$ cat src/rtl/friet_lwc_block_packer_if.sv
// Word-stream input and block output bundle between the LWC input buffer,
// the block packer and the FRIET core.
interface friet_lwc_block_packer_if #(
  parameter int unsigned G_WIDTH = 32,
  parameter int unsigned G_WORDS = 4
);
  localparam int unsigned NB_W  = $clog2(G_WIDTH / 8) + 1;
  localparam int unsigned BLK_W = G_WIDTH * G_WORDS;
  localparam int unsigned SZ_W  = $clog2(BLK_W / 8) + 1;

  logic [G_WIDTH-1:0] din;
  logic               din_valid;
  logic               din_ready;
  logic               din_last;
  logic [NB_W-1:0]    din_bytes;
  logic [BLK_W-1:0]   dout;
  logic [SZ_W-1:0]    dout_size;
  logic               dout_last;
  logic               dout_valid;
  logic               dout_ready;

  // Environment side: produces words, consumes blocks.
  modport master (
    output din, din_valid, din_last, din_bytes, dout_ready,
    input  din_ready, dout, dout_size, dout_last, dout_valid
  );

  // Packer side.
  modport slave (
    input  din, din_valid, din_last, din_bytes, dout_ready,
    output din_ready, dout, dout_size, dout_last, dout_valid
  );
endinterface

$ cat src/rtl/friet_lwc_block_packer.sv
// Packs G_WORDS input words into one FRIET permutation block, inserting the
// 0x01 pad byte after the last message byte and zero-filling the remainder.
module friet_lwc_block_packer #(
  parameter int unsigned G_WIDTH = 32,
  parameter int unsigned G_WORDS = 4
) (
  input logic                     clk,
  input logic                     rst,
  friet_lwc_block_packer_if.slave bus
);
  localparam int unsigned BPW       = G_WIDTH / 8;
  localparam int unsigned BLK_W     = G_WIDTH * G_WORDS;
  localparam int unsigned BLK_BYTES = BLK_W / 8;
  localparam int unsigned NB_W      = $clog2(BPW) + 1;
  localparam int unsigned SZ_W      = $clog2(BLK_BYTES) + 1;
  localparam int unsigned CNT_W     = (G_WORDS > 1) ? $clog2(G_WORDS) : 1;

  typedef enum logic {FILL, FULL} state_t;

  state_t           state_q, state_d;
  logic [CNT_W-1:0] cnt_q, cnt_d;
  logic [BLK_W-1:0] blk_q, blk_d;
  logic [SZ_W-1:0]  size_q, size_d;
  logic             last_q, last_d;
  logic             din_ready_q, din_ready_d;
  logic             dout_valid_q, dout_valid_d;
  logic [NB_W-1:0]  nb;
  logic             accept;
  int unsigned      base;
  int unsigned      fill_end;

  // State and registered outputs.
  always_ff @(posedge clk or negedge rst) begin
    if (!rst) begin
      state_q      <= FILL;
      cnt_q        <= '0;
      blk_q        <= '0;
      size_q       <= '0;
      last_q       <= 1'b0;
      din_ready_q  <= 1'b0;
      dout_valid_q <= 1'b0;
    end else begin
      state_q      <= state_d;
      cnt_q        <= cnt_d;
      blk_q        <= blk_d;
      size_q       <= size_d;
      last_q       <= last_d;
      din_ready_q  <= din_ready_d;
      dout_valid_q <= dout_valid_d;
    end
  end

  // Next-state, slot write and padding.
  always_comb begin
    state_d  = state_q;
    cnt_d    = cnt_q;
    blk_d    = blk_q;
    size_d   = size_q;
    last_d   = last_q;
    nb       = (bus.din_bytes > NB_W'(BPW)) ? NB_W'(BPW) : bus.din_bytes;
    accept   = bus.din_valid & din_ready_q;
    base     = 32'(cnt_q) * BPW;
    fill_end = base + BPW;

    case (state_q)
      FILL: begin
        if (accept) begin
          fill_end = base + (bus.din_last ? 32'(nb) : BPW);
          // Byte b counts from the block MSB; the pad byte sits at fill_end,
          // which for a full tail word lands in the MSB of the next slot.
          for (int unsigned b = 0; b < BLK_BYTES; b++) begin
            if (b >= base && b < fill_end)
              blk_d[BLK_W-1-8*b -: 8] = bus.din[G_WIDTH-1-8*(b-base) -: 8];
            else if (bus.din_last && b >= fill_end)
              blk_d[BLK_W-1-8*b -: 8] = (b == fill_end) ? 8'h01 : 8'h00;
          end
          if (bus.din_last) begin
            size_d  = size_q + SZ_W'(nb);
            last_d  = 1'b1;
            cnt_d   = '0;
            state_d = FULL;
          end else begin
            size_d = size_q + SZ_W'(BPW);
            if (cnt_q == CNT_W'(G_WORDS - 1)) begin
              cnt_d   = '0;
              last_d  = 1'b0;
              state_d = FULL;
            end else begin
              cnt_d = cnt_q + CNT_W'(1);
            end
          end
        end
      end
      FULL: begin
        if (bus.dout_ready) begin
          blk_d   = '0;
          size_d  = '0;
          last_d  = 1'b0;
          cnt_d   = '0;
          state_d = FILL;
        end
      end
      default: state_d = FILL;
    endcase

    din_ready_d  = (state_d == FILL);
    dout_valid_d = (state_d == FULL);
  end

  assign bus.din_ready  = din_ready_q;
  assign bus.dout_valid = dout_valid_q;
  assign bus.dout       = blk_q;
  assign bus.dout_size  = size_q;
  assign bus.dout_last  = last_q;
endmodule
$ cat src/flat_wrapper.sv
// flat-port wrapper written by rule: the top's interface ports become plain ports
module friet_lwc_block_packer_flat 
#(
  parameter int unsigned G_WIDTH = 32,
  parameter int unsigned G_WORDS = 4
)
  (clk, rst, bus_din, bus_din_valid, bus_din_last, bus_din_bytes, bus_dout_ready, bus_din_ready, bus_dout, bus_dout_size, bus_dout_last, bus_dout_valid);
  friet_lwc_block_packer_if #(.G_WIDTH(G_WIDTH), .G_WORDS(G_WORDS)) bus_i ();
  input logic clk;
  input logic rst;
  input wire logic [$bits(bus_i.din)-1:0] bus_din;
  input wire logic [$bits(bus_i.din_valid)-1:0] bus_din_valid;
  input wire logic [$bits(bus_i.din_last)-1:0] bus_din_last;
  input wire logic [$bits(bus_i.din_bytes)-1:0] bus_din_bytes;
  input wire logic [$bits(bus_i.dout_ready)-1:0] bus_dout_ready;
  output wire logic [$bits(bus_i.din_ready)-1:0] bus_din_ready;
  output wire logic [$bits(bus_i.dout)-1:0] bus_dout;
  output wire logic [$bits(bus_i.dout_size)-1:0] bus_dout_size;
  output wire logic [$bits(bus_i.dout_last)-1:0] bus_dout_last;
  output wire logic [$bits(bus_i.dout_valid)-1:0] bus_dout_valid;
  assign bus_i.din = bus_din;
  assign bus_i.din_valid = bus_din_valid;
  assign bus_i.din_last = bus_din_last;
  assign bus_i.din_bytes = bus_din_bytes;
  assign bus_i.dout_ready = bus_dout_ready;
  assign bus_din_ready = bus_i.din_ready;
  assign bus_dout = bus_i.dout;
  assign bus_dout_size = bus_i.dout_size;
  assign bus_dout_last = bus_i.dout_last;
  assign bus_dout_valid = bus_i.dout_valid;
  friet_lwc_block_packer #(.G_WIDTH(G_WIDTH), .G_WORDS(G_WORDS)) u_core (.clk(clk), .rst(rst), .bus(bus_i));
endmodule
$ cat config.mk
export PLATFORM = ihp-sg13g2
export DESIGN_NAME = friet_lwc_block_packer_flat
export DESIGN_NICKNAME = d
export VERILOG_FILES = /design/src/rtl/friet_lwc_block_packer_if.sv /design/src/rtl/friet_lwc_block_packer.sv /design/src/flat_wrapper.sv
export SDC_FILE = /design/constraint.sdc
export NUM_CORES = 1
export LEC_CHECK = 0
export BUFFER_PORTS_ARGS = -buffer_cell sg13g2_buf_4
export CAP_MARGIN = 30
export CELL_PAD_IN_SITES_DETAIL_PLACEMENT = 1
export CELL_PAD_IN_SITES_GLOBAL_PLACEMENT = 2
export CORE_ASPECT_RATIO = 0.5
export CORE_MARGIN = 20
export CORE_UTILIZATION = 38
export CTS_CLUSTER_DIAMETER = 40
export DETAILED_ROUTE_END_ITERATION = 10
export HOLD_SLACK_MARGIN = 0.12
export PLACE_DENSITY = 0.87
export RECOVER_POWER = 100
export SYNTH_ARGS = -nofsm -noshare
export SYNTH_HDL_FRONTEND = slang
export SYNTH_SLANG_ARGS = --single-unit
$ cat constraint.sdc
create_clock -name clk -period 2 [get_ports clk]
set_input_delay 0.4 -clock clk [delete_from_list [all_inputs] [get_ports clk]]
set_output_delay 0.4 -clock clk [all_outputs]
set_load 0.01 [all_outputs]
==> Yosys cells after proc, flatten, opt, wreduce, memory -nomap -nowiden <==
Index checks and enable logic that the tools add are counted.
{ "op_classes": {"addsub": 36, "magnitude_cmp": 49, "eq_ne": 35, "shifts": 16, "muxes": 72, "bitwise": 3, "reduce_logical": 51} }
{ "op_table": {"columns": ["operator", "n"], "rows": [
  ["indexed part select 39 x 33 -> 8 bit", 16],
  ["subtractor 5 x 32 -> 32 bit, first input constant", 16],
  ["== test 4 x 32 -> 1 bit, first input constant", 8],
  ["greater-or-equal comparator 4 x 32 -> 1 bit, first input constant", 8],
  ["< comparator 4 x 32 -> 1 bit, first input constant", 8],
  ["two-way mux 128 bit", 2],
  ["two-way mux 8 bit", 32],
  ["one-hot mux 128 bit (2 select lines)", 1],
  ["== test 3 x 32 -> 1 bit, first input constant", 4],
  ["greater-or-equal comparator 3 x 32 -> 1 bit, first input constant", 4],
  ["< comparator 3 x 32 -> 1 bit, first input constant", 4],
  ["== test 2 x 32 -> 1 bit, first input constant", 2],
  ["greater-or-equal comparator 1 x 32 -> 1 bit, first input constant", 2],
  ["greater-or-equal comparator 2 x 32 -> 1 bit, first input constant", 2],
  ["< comparator 1 x 32 -> 1 bit, first input constant", 2],
  ["< comparator 2 x 32 -> 1 bit, first input constant", 2],
  ["AND reduction 3 bit", 17],
  ["!= test 3 x 1 -> 1 bit, second input constant", 16],
  ["subtractor 4 x 4 -> 5 bit, first input constant", 8],
  ["adder 4 x 32 -> 32 bit", 1],
  ["== test 1 x 32 -> 1 bit, first input constant", 1],
  ["greater-or-equal comparator 4 bit, first input constant", 8],
  ["logical AND 1 bit", 32],
  ["logical NOT 32 bit", 1],
  ["other kinds (24)", 65]
]} }
{ "word_totals": {"reg_bits": 138, "input_bits": 40, "output_inout_bits": 136, "elab_cells": 283} }

==> Logic depth before layout (Yosys ltp) <==
Gate-level depths: netlist of run 1.
{ "logic_depth": {"word_depth": 10, "ltp_mapped": 8, "depth_no_buf": 4} }

==> Least setup slack after synthesis of run 1 <==
OpenSTA, ideal clock, no wires.
{ "synth_timing": {"path_kind": "input to register", "startpoint": "in bus_din_valid", "endpoint": "reg u_core.blk_q[72], in the netlist u_core.bus.dout[72]", "setup_ns": 0.122, "arrival_time_ns": 1.127, "t_required_ns": 1.878, "setup_slack_ns": 0.751, "cell_stages": 6, "n_path_buf": 2, "cell_sequence": "nand3b_1 > o21ai_1 > and2_1 > buf_8 > buf_16 > mux2_1"} }
{ "synth_via": {"elab_chain_len": 3} }
{ "synth_rtl": {"columns": ["item", "line", "source"], "rows": [
  ["from (decl)", "flat_wrapper.sv:12", "input wire logic [$bits(bus_i.din_valid)-1:0] bus_din_valid;"],
  ["bitwise AND 1 bit", "friet_lwc_block_packer.sv:61", "accept = bus.din_valid & din_ready_q;"],
  ["!= test 2 x 1 -> 1 bit (no source line)", null, null],
  ["AND reduction 3 bit (no source line)", null, null],
  ["to (signal assigned)", "friet_lwc_block_packer.sv:45", "blk_q <= blk_d;"],
  ["to (decl)", "friet_lwc_block_packer.sv:22", "logic [BLK_W-1:0] blk_q, blk_d;"]
]} }
Every way passes these cells.
A chain may end at the register's enable or synchronous reset.

==> Worst setup path in the final report of run 1 <==
{ "layout_timing": {"startpoint": "reg u_core.state_q", "endpoint": "reg u_core.blk_q[54], in the netlist u_core.bus.dout[54]"} }
{ "layout_via": {"elab_chain_len": 3, "word_cells_on_any_way": 6, "classes_between": "3 x eq/ne; 1 x mux; 1 x bitwise; 1 x reduce/logical"} }
{ "layout_rtl": {"columns": ["item", "line", "source"], "rows": [
  ["from (decl)", "friet_lwc_block_packer.sv:20", "state_t state_q, state_d;"],
  ["from (signal assigned)", "friet_lwc_block_packer.sv:43", "state_q <= state_d;"],
  ["inverter 1 bit", null, null],
  ["!= test 3 x 1 -> 1 bit (no source line) / != test 2 x 1 -> 1 bit (equally long branches)", null, null],
  ["AND reduction 3 bit (no source line)", null, null]
]} }
Several ways; a longest one is shown, not always the timed one.

==> out/metrics.csv, run 1 <==
stage;metric;value;unit
synthesis;Net Count, Synth;674;
status;failing checks;max-fanout violations;
floorplanning;Starting Density;0.389;
synthesis;Syn. warnings;1;
global_route;vias in the first global route;5921;
clock_network;CTS Buf Count;49;
finish;Multi-input gate area;3950;µm²
drt;Detailed Route Iter0 Violations;266;
clock_network;CTS tree;done;
setup_path;CP Launch Type;flip-flop;
clock_network;# resized after CTS;0;
drt;Routed wire per std cell;34.7;µm
setup_path;Critical Path AT;1.96;ns
place;RePlAce Congestion;0.484;
drt;Post-route DRC;0;
timing;unrepaired setup endpoints after global routing;false;
timing;Max Slew Vio Count;0;
clock_network;setup bufs post-CTS;0;
floorplanning;Die W;287;µm
setup_path;reg2reg end;u_core.bus.dout[54];
timing;maximum clock rate;583;MHz
min_path;WHS Endpoint;u_core.bus.dout[43];
finish;Fillers;2001;
setup_path;CP max-delay cell;dfrbpq_1;
place;Port-buffer cells;175;
pwr;VDD IR max;9100;µV
synthesis;Post-Syn Area;11600;µm²
drt;detailed-route via count;5383;
finish;share of layout cells above drive strength 1;0.102;
finish;register area;6760;µm²
floorplanning;core area;29900;µm²
synthesis;main flop type after synthesis;dfrbpq_1;
floorplanning;Die Y;164;µm
setup_path;Critical Path RT;2.25;ns
finish;most common cell after layout, fill and taps aside;buf_1;
clock_network;CTS root buf;buf_8;
floorplanning;Tapcells;0;
pwr;leakage;939;nW
setup_path;most frequent CP cell;buf_1;
global_route;largest net degree at the start of global routing;17;
drt;final wirelength;30900;µm
drt;post-route ant nets;0;
timing;hold_ws;0.207;ns
synthesis;Netlist cell types;29;
pwr;Seq pwr share;0.467;
floorplanning;Die ar.;47100;µm²
finish;nets@finish;923;
timing;Clock Skew;0.00519;ns
drt;via/cell ratio;6.04;
synthesis;Synth Register Bits;138;
timing;Tightest Pin Transition;0.581;ns
pwr;Internal;0.00866;W
synthesis;post-synthesis sequential area ratio;0.581;
clock_network;CTS Hold Bufs;0;
place;Placed Area;14100;µm²
timing;final hold vios;0;
timing;max-fanout violation count;1;
status;status;complete, but fails checks;
finish;ANT cells;0;
setup_path;worst-path maximum fanout;8;
timing;fin crit period;1.72;ns
clock_network;htree depth;5;
clock_network;clock latency on the worst-skew pair;0.37;ns
pwr;PwrDens;772;nW/µm²
setup_path;CP startpoint;u_core.state_q;
synthesis;Post-Syn Area per Cell;18.3;µm²
setup_path;CP endpoint kind;flip-flop;
clock_network;clock slew at reported path FFs;0.03;ns
floorplanning;num ports;176;
global_route;Total GRT Usage;0.0861;
timing;max_slew headroom;0.768;
setup_path;R2R cell count;6;
timing;# setup viols final;0;
finish;commonest cells after routing, fill and taps aside;146 x buf_1, 138 x dfrbpq_1, 86 x o21ai_1;
place;estimated wirelength of the detail-placed design;24300;µm
setup_path;Critical Path Max Stage Delay;0.25;ns
setup_path;crit-path cells;nand2_1 > and2_1 > a21oi_1 > buf_1 > buf_1 > mux2_1;
min_path;Hold Crit Class;in2reg;
timing;setup TNS;0;ns
pwr;Switching Share;0.255;
global_route;initial antenna violation count;0;
pwr;Clk pwr share;0.292;
min_path;Hold Crit Depth;3;
min_path;HP Start;bus_din[11];
global_route;grt ovf;0;
synthesis;cells after synthesis;634;
setup_path;worst flop-to-flop path startpoint;u_core.state_q;
finish;Final Cell Area;15100;µm²
setup_path;Register-to-Register Setup Slack;0.28;ns
clock_network;CTS sink count;138;
run;Max Cap Viol;0;
finish;Area Overhead vs Synth;29.5;%
floorplanning;Rows;32;
pwr;Sw Pwr;0.00297;W
place;placed insts;832;
global_route;first-pass GRT wire length;45900;µm
drt;Detailed Routing Iterations Pass 1;4;
pwr;Comb pwr share;0.241;
finish;Finished Layout Cells;891;
timing;Tcrit/Tclk final;0.858;
clock_network;CTS Buffer Depth;3;
setup_path;CP Class;reg2reg;
## logic make-up after synthesis
kind of cell / count (synthesis) / synth area share
AOI/OAI and AO/OA: 117 / 0.0970
xor gates and xnor gates: 1 / 0.00125
buffers and inverters: 104 / 0.0781
DFF: 138 / 0.581
muxes: 49 / 0.0764
and+or+nand+nor: 225 / 0.166
## metal layers
layer,track usage,wire length [µm]
Metal3,0.121,11800
Metal4,0,371
Metal2,0.237,18700
Metal5,0,0
## stage by stage
step           setup slack, ns  power, W   util
2_1_floorplan            0.751   0.00709      -
3_3_place_gp             0.318   0.00866  0.471
3_5_place_dp             0.285   0.00875  0.471
4_1_cts                  0.331    0.0122  0.524
5_1_grt                  0.105    0.0122  0.504
6_report                 0.284    0.0116  0.504
## area by class of cell
| class | count | share of cell area |
|---|---|---|
| flip-flops and latches | 138 | 0.449 |
| clock buffers | 49 | 0.0998 |
| clock inverters | 10 | 0.00361 |
| multi-input cells | 392 | 0.262 |
| inverters | 58 | 0.0210 |
| repair buffers | 244 | 0.164 |
## registers in the layout, indices dropped and copies added, names as in the netlist
register	flops
u_core.bus.dout_size	5
u_core.bus.din_ready	1
u_core.bus.dout	128
u_core.bus.dout_last	1
u_core.state_q	1
u_core.cnt_q	2
## Yosys cell counts, types with 2 or more instances
| library cell | count | area share |
|---|---|---|
| a21o_1 | 12 | 0.013 |
| a21oi_1 | 14 | 0.011 |
| a21oi_2 | 2 | 0.0025 |
| a221oi_1 | 2 | 0.0025 |
| and2_1 | 17 | 0.013 |
| buf_1 | 21 | 0.013 |
| buf_16 | 4 | 0.016 |
| buf_2 | 15 | 0.012 |
| buf_4 | 2 | 0.0025 |
| buf_8 | 4 | 0.0081 |
| dfrbpq_1 | 138 | 0.58 |
| inv_1 | 58 | 0.027 |
| mux2_1 | 49 | 0.076 |
| nand2_1 | 69 | 0.043 |
| nand2b_1 | 3 | 0.0023 |
| nand3_1 | 22 | 0.017 |
| nand3b_1 | 20 | 0.022 |
| nand4_1 | 12 | 0.011 |
| nor2_1 | 52 | 0.032 |
| nor2_2 | 2 | 0.0019 |
| nor2b_1 | 3 | 0.0023 |
| nor3_1 | 18 | 0.014 |
| nor4_1 | 3 | 0.0028 |
| o21ai_1 | 86 | 0.067 |
| or2_1 | 2 | 0.0016 |
## worst max-delay path, delay by kind of cell (launching register included)
family | cells | cell delay (ns)
AOI/OAI and AO/OA | 1 | 0.21
buffers and inverters | 2 | 0.47
DFF | 1 | 0.25
muxes | 1 | 0.20
and+or+nand+nor | 2 | 0.45
## worst max-delay path by stage
| stage | to | slack [ns] |
|---|---|---|
| floorplan | u_core.bus.dout[72] | 0.75 |
| global placement | u_core.bus.dout[117] | 0.32 |
| detailed placement | u_core.bus.dout[66] | 0.29 |
| CTS | u_core.bus.dout[117] | 0.33 |
| global route | u_core.bus.dout[117] | 0.11 |
| finish | u_core.bus.dout[54] | 0.28 |
## power groups by stage
stage | Clock [W] | Sequential (W) | Combinational [W]
after floorplan | 0 | 0.00555 | 0.00154
after global placement | 0 | 0.00552 | 0.00314
after detailed placement | 0 | 0.00553 | 0.00322
after CTS | 0.00343 | 0.00551 | 0.00325
after global routing | 0.00356 | 0.00551 | 0.00309
final | 0.00339 | 0.00543 | 0.00280
(Power assumes the default switching activity.)
==> run 2: changes to the inputs <==
--- a/config.mk
+++ b/config.mk
@@ -11,11 +11,11 @@
 export CELL_PAD_IN_SITES_GLOBAL_PLACEMENT = 2
 export CORE_ASPECT_RATIO = 0.5
 export CORE_MARGIN = 20
-export CORE_UTILIZATION = 38
+export CORE_UTILIZATION = 36
 export CTS_CLUSTER_DIAMETER = 40
 export DETAILED_ROUTE_END_ITERATION = 10
 export HOLD_SLACK_MARGIN = 0.12
-export PLACE_DENSITY = 0.87
+export PLACE_DENSITY = 0.83
 export RECOVER_POWER = 100
 export SYNTH_ARGS = -nofsm -noshare
 export SYNTH_HDL_FRONTEND = slang
==> constraint.sdc (replaced) <==
create_clock -name clk -period 1.64 [get_ports clk]
set_input_delay 0.328 -clock clk [delete_from_list [all_inputs] [get_ports clk]]
set_output_delay 0.328 -clock clk [all_outputs]
set_load 0.01 [all_outputs]
==> run 2 against run 1 <==
  * The run still ends with max-fanout violations unresolved
  * Utilization shrank 0.31 points
  * Die area grew 4.5%
  * Sequential share of layout area fell by 0.92 points
  * Maximum frequency increased by 17%
  * Via count grew 2.6%
  * Power rose by 23%
  * Design area up 2.1%
  * Sequential power increased by 22%
  * Critical path type unchanged
  * Largest cell class unchanged
==> out/metrics.csv, run 2 (synthesis gave the netlist of run 1 again) <==
stage;metric;value;unit;change
floorplanning;Die ar.;49200;µm²;+4.5%
floorplanning;Rows;32;;unchanged
setup_path;CP endpoint kind;flip-flop;;
clock_network;clock latency on the worst-skew pair;0.37;ns;about the same
place;estimated wirelength of the detail-placed design;24900;µm;+2.5%
drt;final wirelength;31400;µm;+1.5%
timing;Max Slew Vio Count;0;;unchanged
timing;Tightest Pin Transition;0.435;ns;-0.146 ns
finish;Area Overhead vs Synth;32.2;%;
setup_path;Register-to-Register Setup Slack;0.17;ns;-0.11 ns
min_path;Hold Crit Class;in2reg;;
min_path;WHS Endpoint;u_core.bus.dout[21];;
clock_network;CTS root buf;buf_8;;
min_path;HP Start;bus_din[21];;
place;Port-buffer cells;175;;unchanged
place;Placed Area;14300;µm²;+1.6%
pwr;VDD IR max;29100;µV;+220%
floorplanning;num ports;176;;unchanged
setup_path;worst-path maximum fanout;7;;-1
global_route;largest net degree at the start of global routing;17;;unchanged
drt;via/cell ratio;5.98;;-1.1%
finish;Final Cell Area;15400;µm²;+2.1%
floorplanning;core area;30700;µm²;+2.7%
timing;Clock Skew;0.00742;ns;+0.00223 ns
finish;share of layout cells above drive strength 1;0.104;;+0.00176
clock_network;clock slew at reported path FFs;0.03;ns;about the same
global_route;vias in the first global route;6024;;+1.7%
pwr;Internal;0.0106;W;+23%
finish;nets@finish;956;;+3.6%
clock_network;setup bufs post-CTS;0;;unchanged
setup_path;worst flop-to-flop path startpoint;u_core.state_q;;
clock_network;CTS Buf Count;49;;unchanged
clock_network;CTS tree;done;;
run;Max Cap Viol;0;;unchanged
global_route;grt ovf;0;;unchanged
finish;commonest cells after routing, fill and taps aside;172 x buf_1, 138 x dfrbpq_1, 86 x o21ai_1;;
finish;ANT cells;0;;unchanged
clock_network;CTS sink count;138;;unchanged
timing;# setup viols final;0;;unchanged
drt;detailed-route via count;5523;;+2.6%
floorplanning;Die Y;167;µm;+2.1%
drt;Detailed Routing Iterations Pass 1;5;;+1
setup_path;CP Launch Type;flip-flop;;
timing;final hold vios;0;;unchanged
setup_path;Critical Path RT;1.88;ns;-0.37 ns
timing;fin crit period;1.47;ns;-0.251 ns
setup_path;Critical Path AT;1.71;ns;-0.25 ns
timing;max-fanout violation count;1;;unchanged
global_route;first-pass GRT wire length;46900;µm;+2.2%
global_route;Total GRT Usage;0.0838;;-0.00235
pwr;Comb pwr share;0.247;;+0.006
floorplanning;Starting Density;0.379;;-0.0103
timing;setup TNS;0;ns;unchanged
pwr;Switching Share;0.256;;+0.000690
timing;maximum clock rate;682;MHz;+17%
drt;post-route ant nets;0;;unchanged
drt;Post-route DRC;0;;unchanged
min_path;Hold Crit Depth;3;;unchanged
setup_path;reg2reg end;u_core.bus.dout[95];;
floorplanning;Tapcells;0;;unchanged
timing;Tcrit/Tclk final;0.894;;+0.0356
setup_path;CP Class;reg2reg;;
drt;Detailed Route Iter0 Violations;205;;-23%
finish;most common cell after layout, fill and taps aside;buf_1;;
clock_network;CTS Buffer Depth;3;;unchanged
pwr;Sw Pwr;0.00365;W;+23%
finish;max reg flops;128;;unchanged
global_route;initial antenna violation count;0;;unchanged
timing;max_slew headroom;0.827;;+0.0582
timing;unrepaired setup endpoints after global routing;false;;
clock_network;htree depth;5;;unchanged
pwr;Clk pwr share;0.290;;-0.002
pwr;PwrDens;928;nW/µm²;+20%
status;failing checks;max-fanout violations;;
pwr;Seq pwr share;0.463;;-0.004
drt;Routed wire per std cell;34.0;µm;-2.2%
floorplanning;Die W;294;µm;+2.4%
pwr;leakage;976;nW;+3.9%
setup_path;R2R cell count;6;;unchanged
status;status;complete, but fails checks;;
place;RePlAce Congestion;0.483;;-0.25%
-- run 2: metal layers --
layer	part of all wire	wire [µm]	vias to the layer above	track usage
Metal1	-	-	2808	-
Metal2	0.60	18900	2654	0.225
Metal3	0.39	12100	61	0.121
Metal4	0.012	363	0	0
Metal5	0	0	-	0
-- run 2: how the worst max path moves through the flow --
stage,from,end,slack [ns],cells after the start
CTS,u_core.state_q,u_core.bus.dout[45],0.23,6
global route,u_core.state_q,u_core.bus.dout[95],0.08,6
floorplan,u_core.state_q,u_core.bus.dout[72],0.45,7
detailed placement,bus_dout_ready,u_core.bus.dout[107],0.12,7
finish,u_core.state_q,u_core.bus.dout[95],0.17,6
global placement,bus_din_valid,u_core.bus.dout[105],0.16,7
-- run 2: critical path: stages (launching register included) --
cell and delay [ns]:
dfrbpq_1 0.25, buf_1 0.16, inv_1 0.17, nand2_1 0.09, and2_1 0.20, buf_1 0.25
mux2_1 0.21
-- run 2: final cells by class --
cell class              count  area [µm²]
clock inverters            10        54.4
repair buffers            277        2790
fillers                  2031       15300
multi-input cells         392        3960
clock buffers              49        1500
inverters                  58         316
flip-flops and latches    138        6760
-- run 2: power by group through the flow --
| stage | Sequential [W] | Clock, W | Combinational, W |
|---|---|---|---|
| after floorplan | 0.00677 | 0 | 0.00187 |
| after global placement | 0.00672 | 0 | 0.00395 |
| after detailed placement | 0.00673 | 0 | 0.00404 |
| after CTS | 0.00670 | 0.00418 | 0.00409 |
| after global routing | 0.00670 | 0.00434 | 0.00390 |
| final | 0.00661 | 0.00414 | 0.00352 |
-- run 2: what timing repair did --
action	CTS	global route
hold buffers	7	1
resized for setup	0	0
hold endpoints to repair	10	1
-- run 2: per-stage QoR --
step                       util  instances  worst slack, ns  total power (W)  hold slack (ns)
after global placement    0.466        856            0.163           0.0107            0.274
after CTS                 0.521        923            0.229           0.0150            0.121
after global routing      0.501        924           0.0767           0.0149            0.121
final                     0.501        924            0.174           0.0143            0.140
after floorplan               -        634            0.453          0.00865            0.285
after detailed placement  0.466        857            0.118           0.0108            0.277
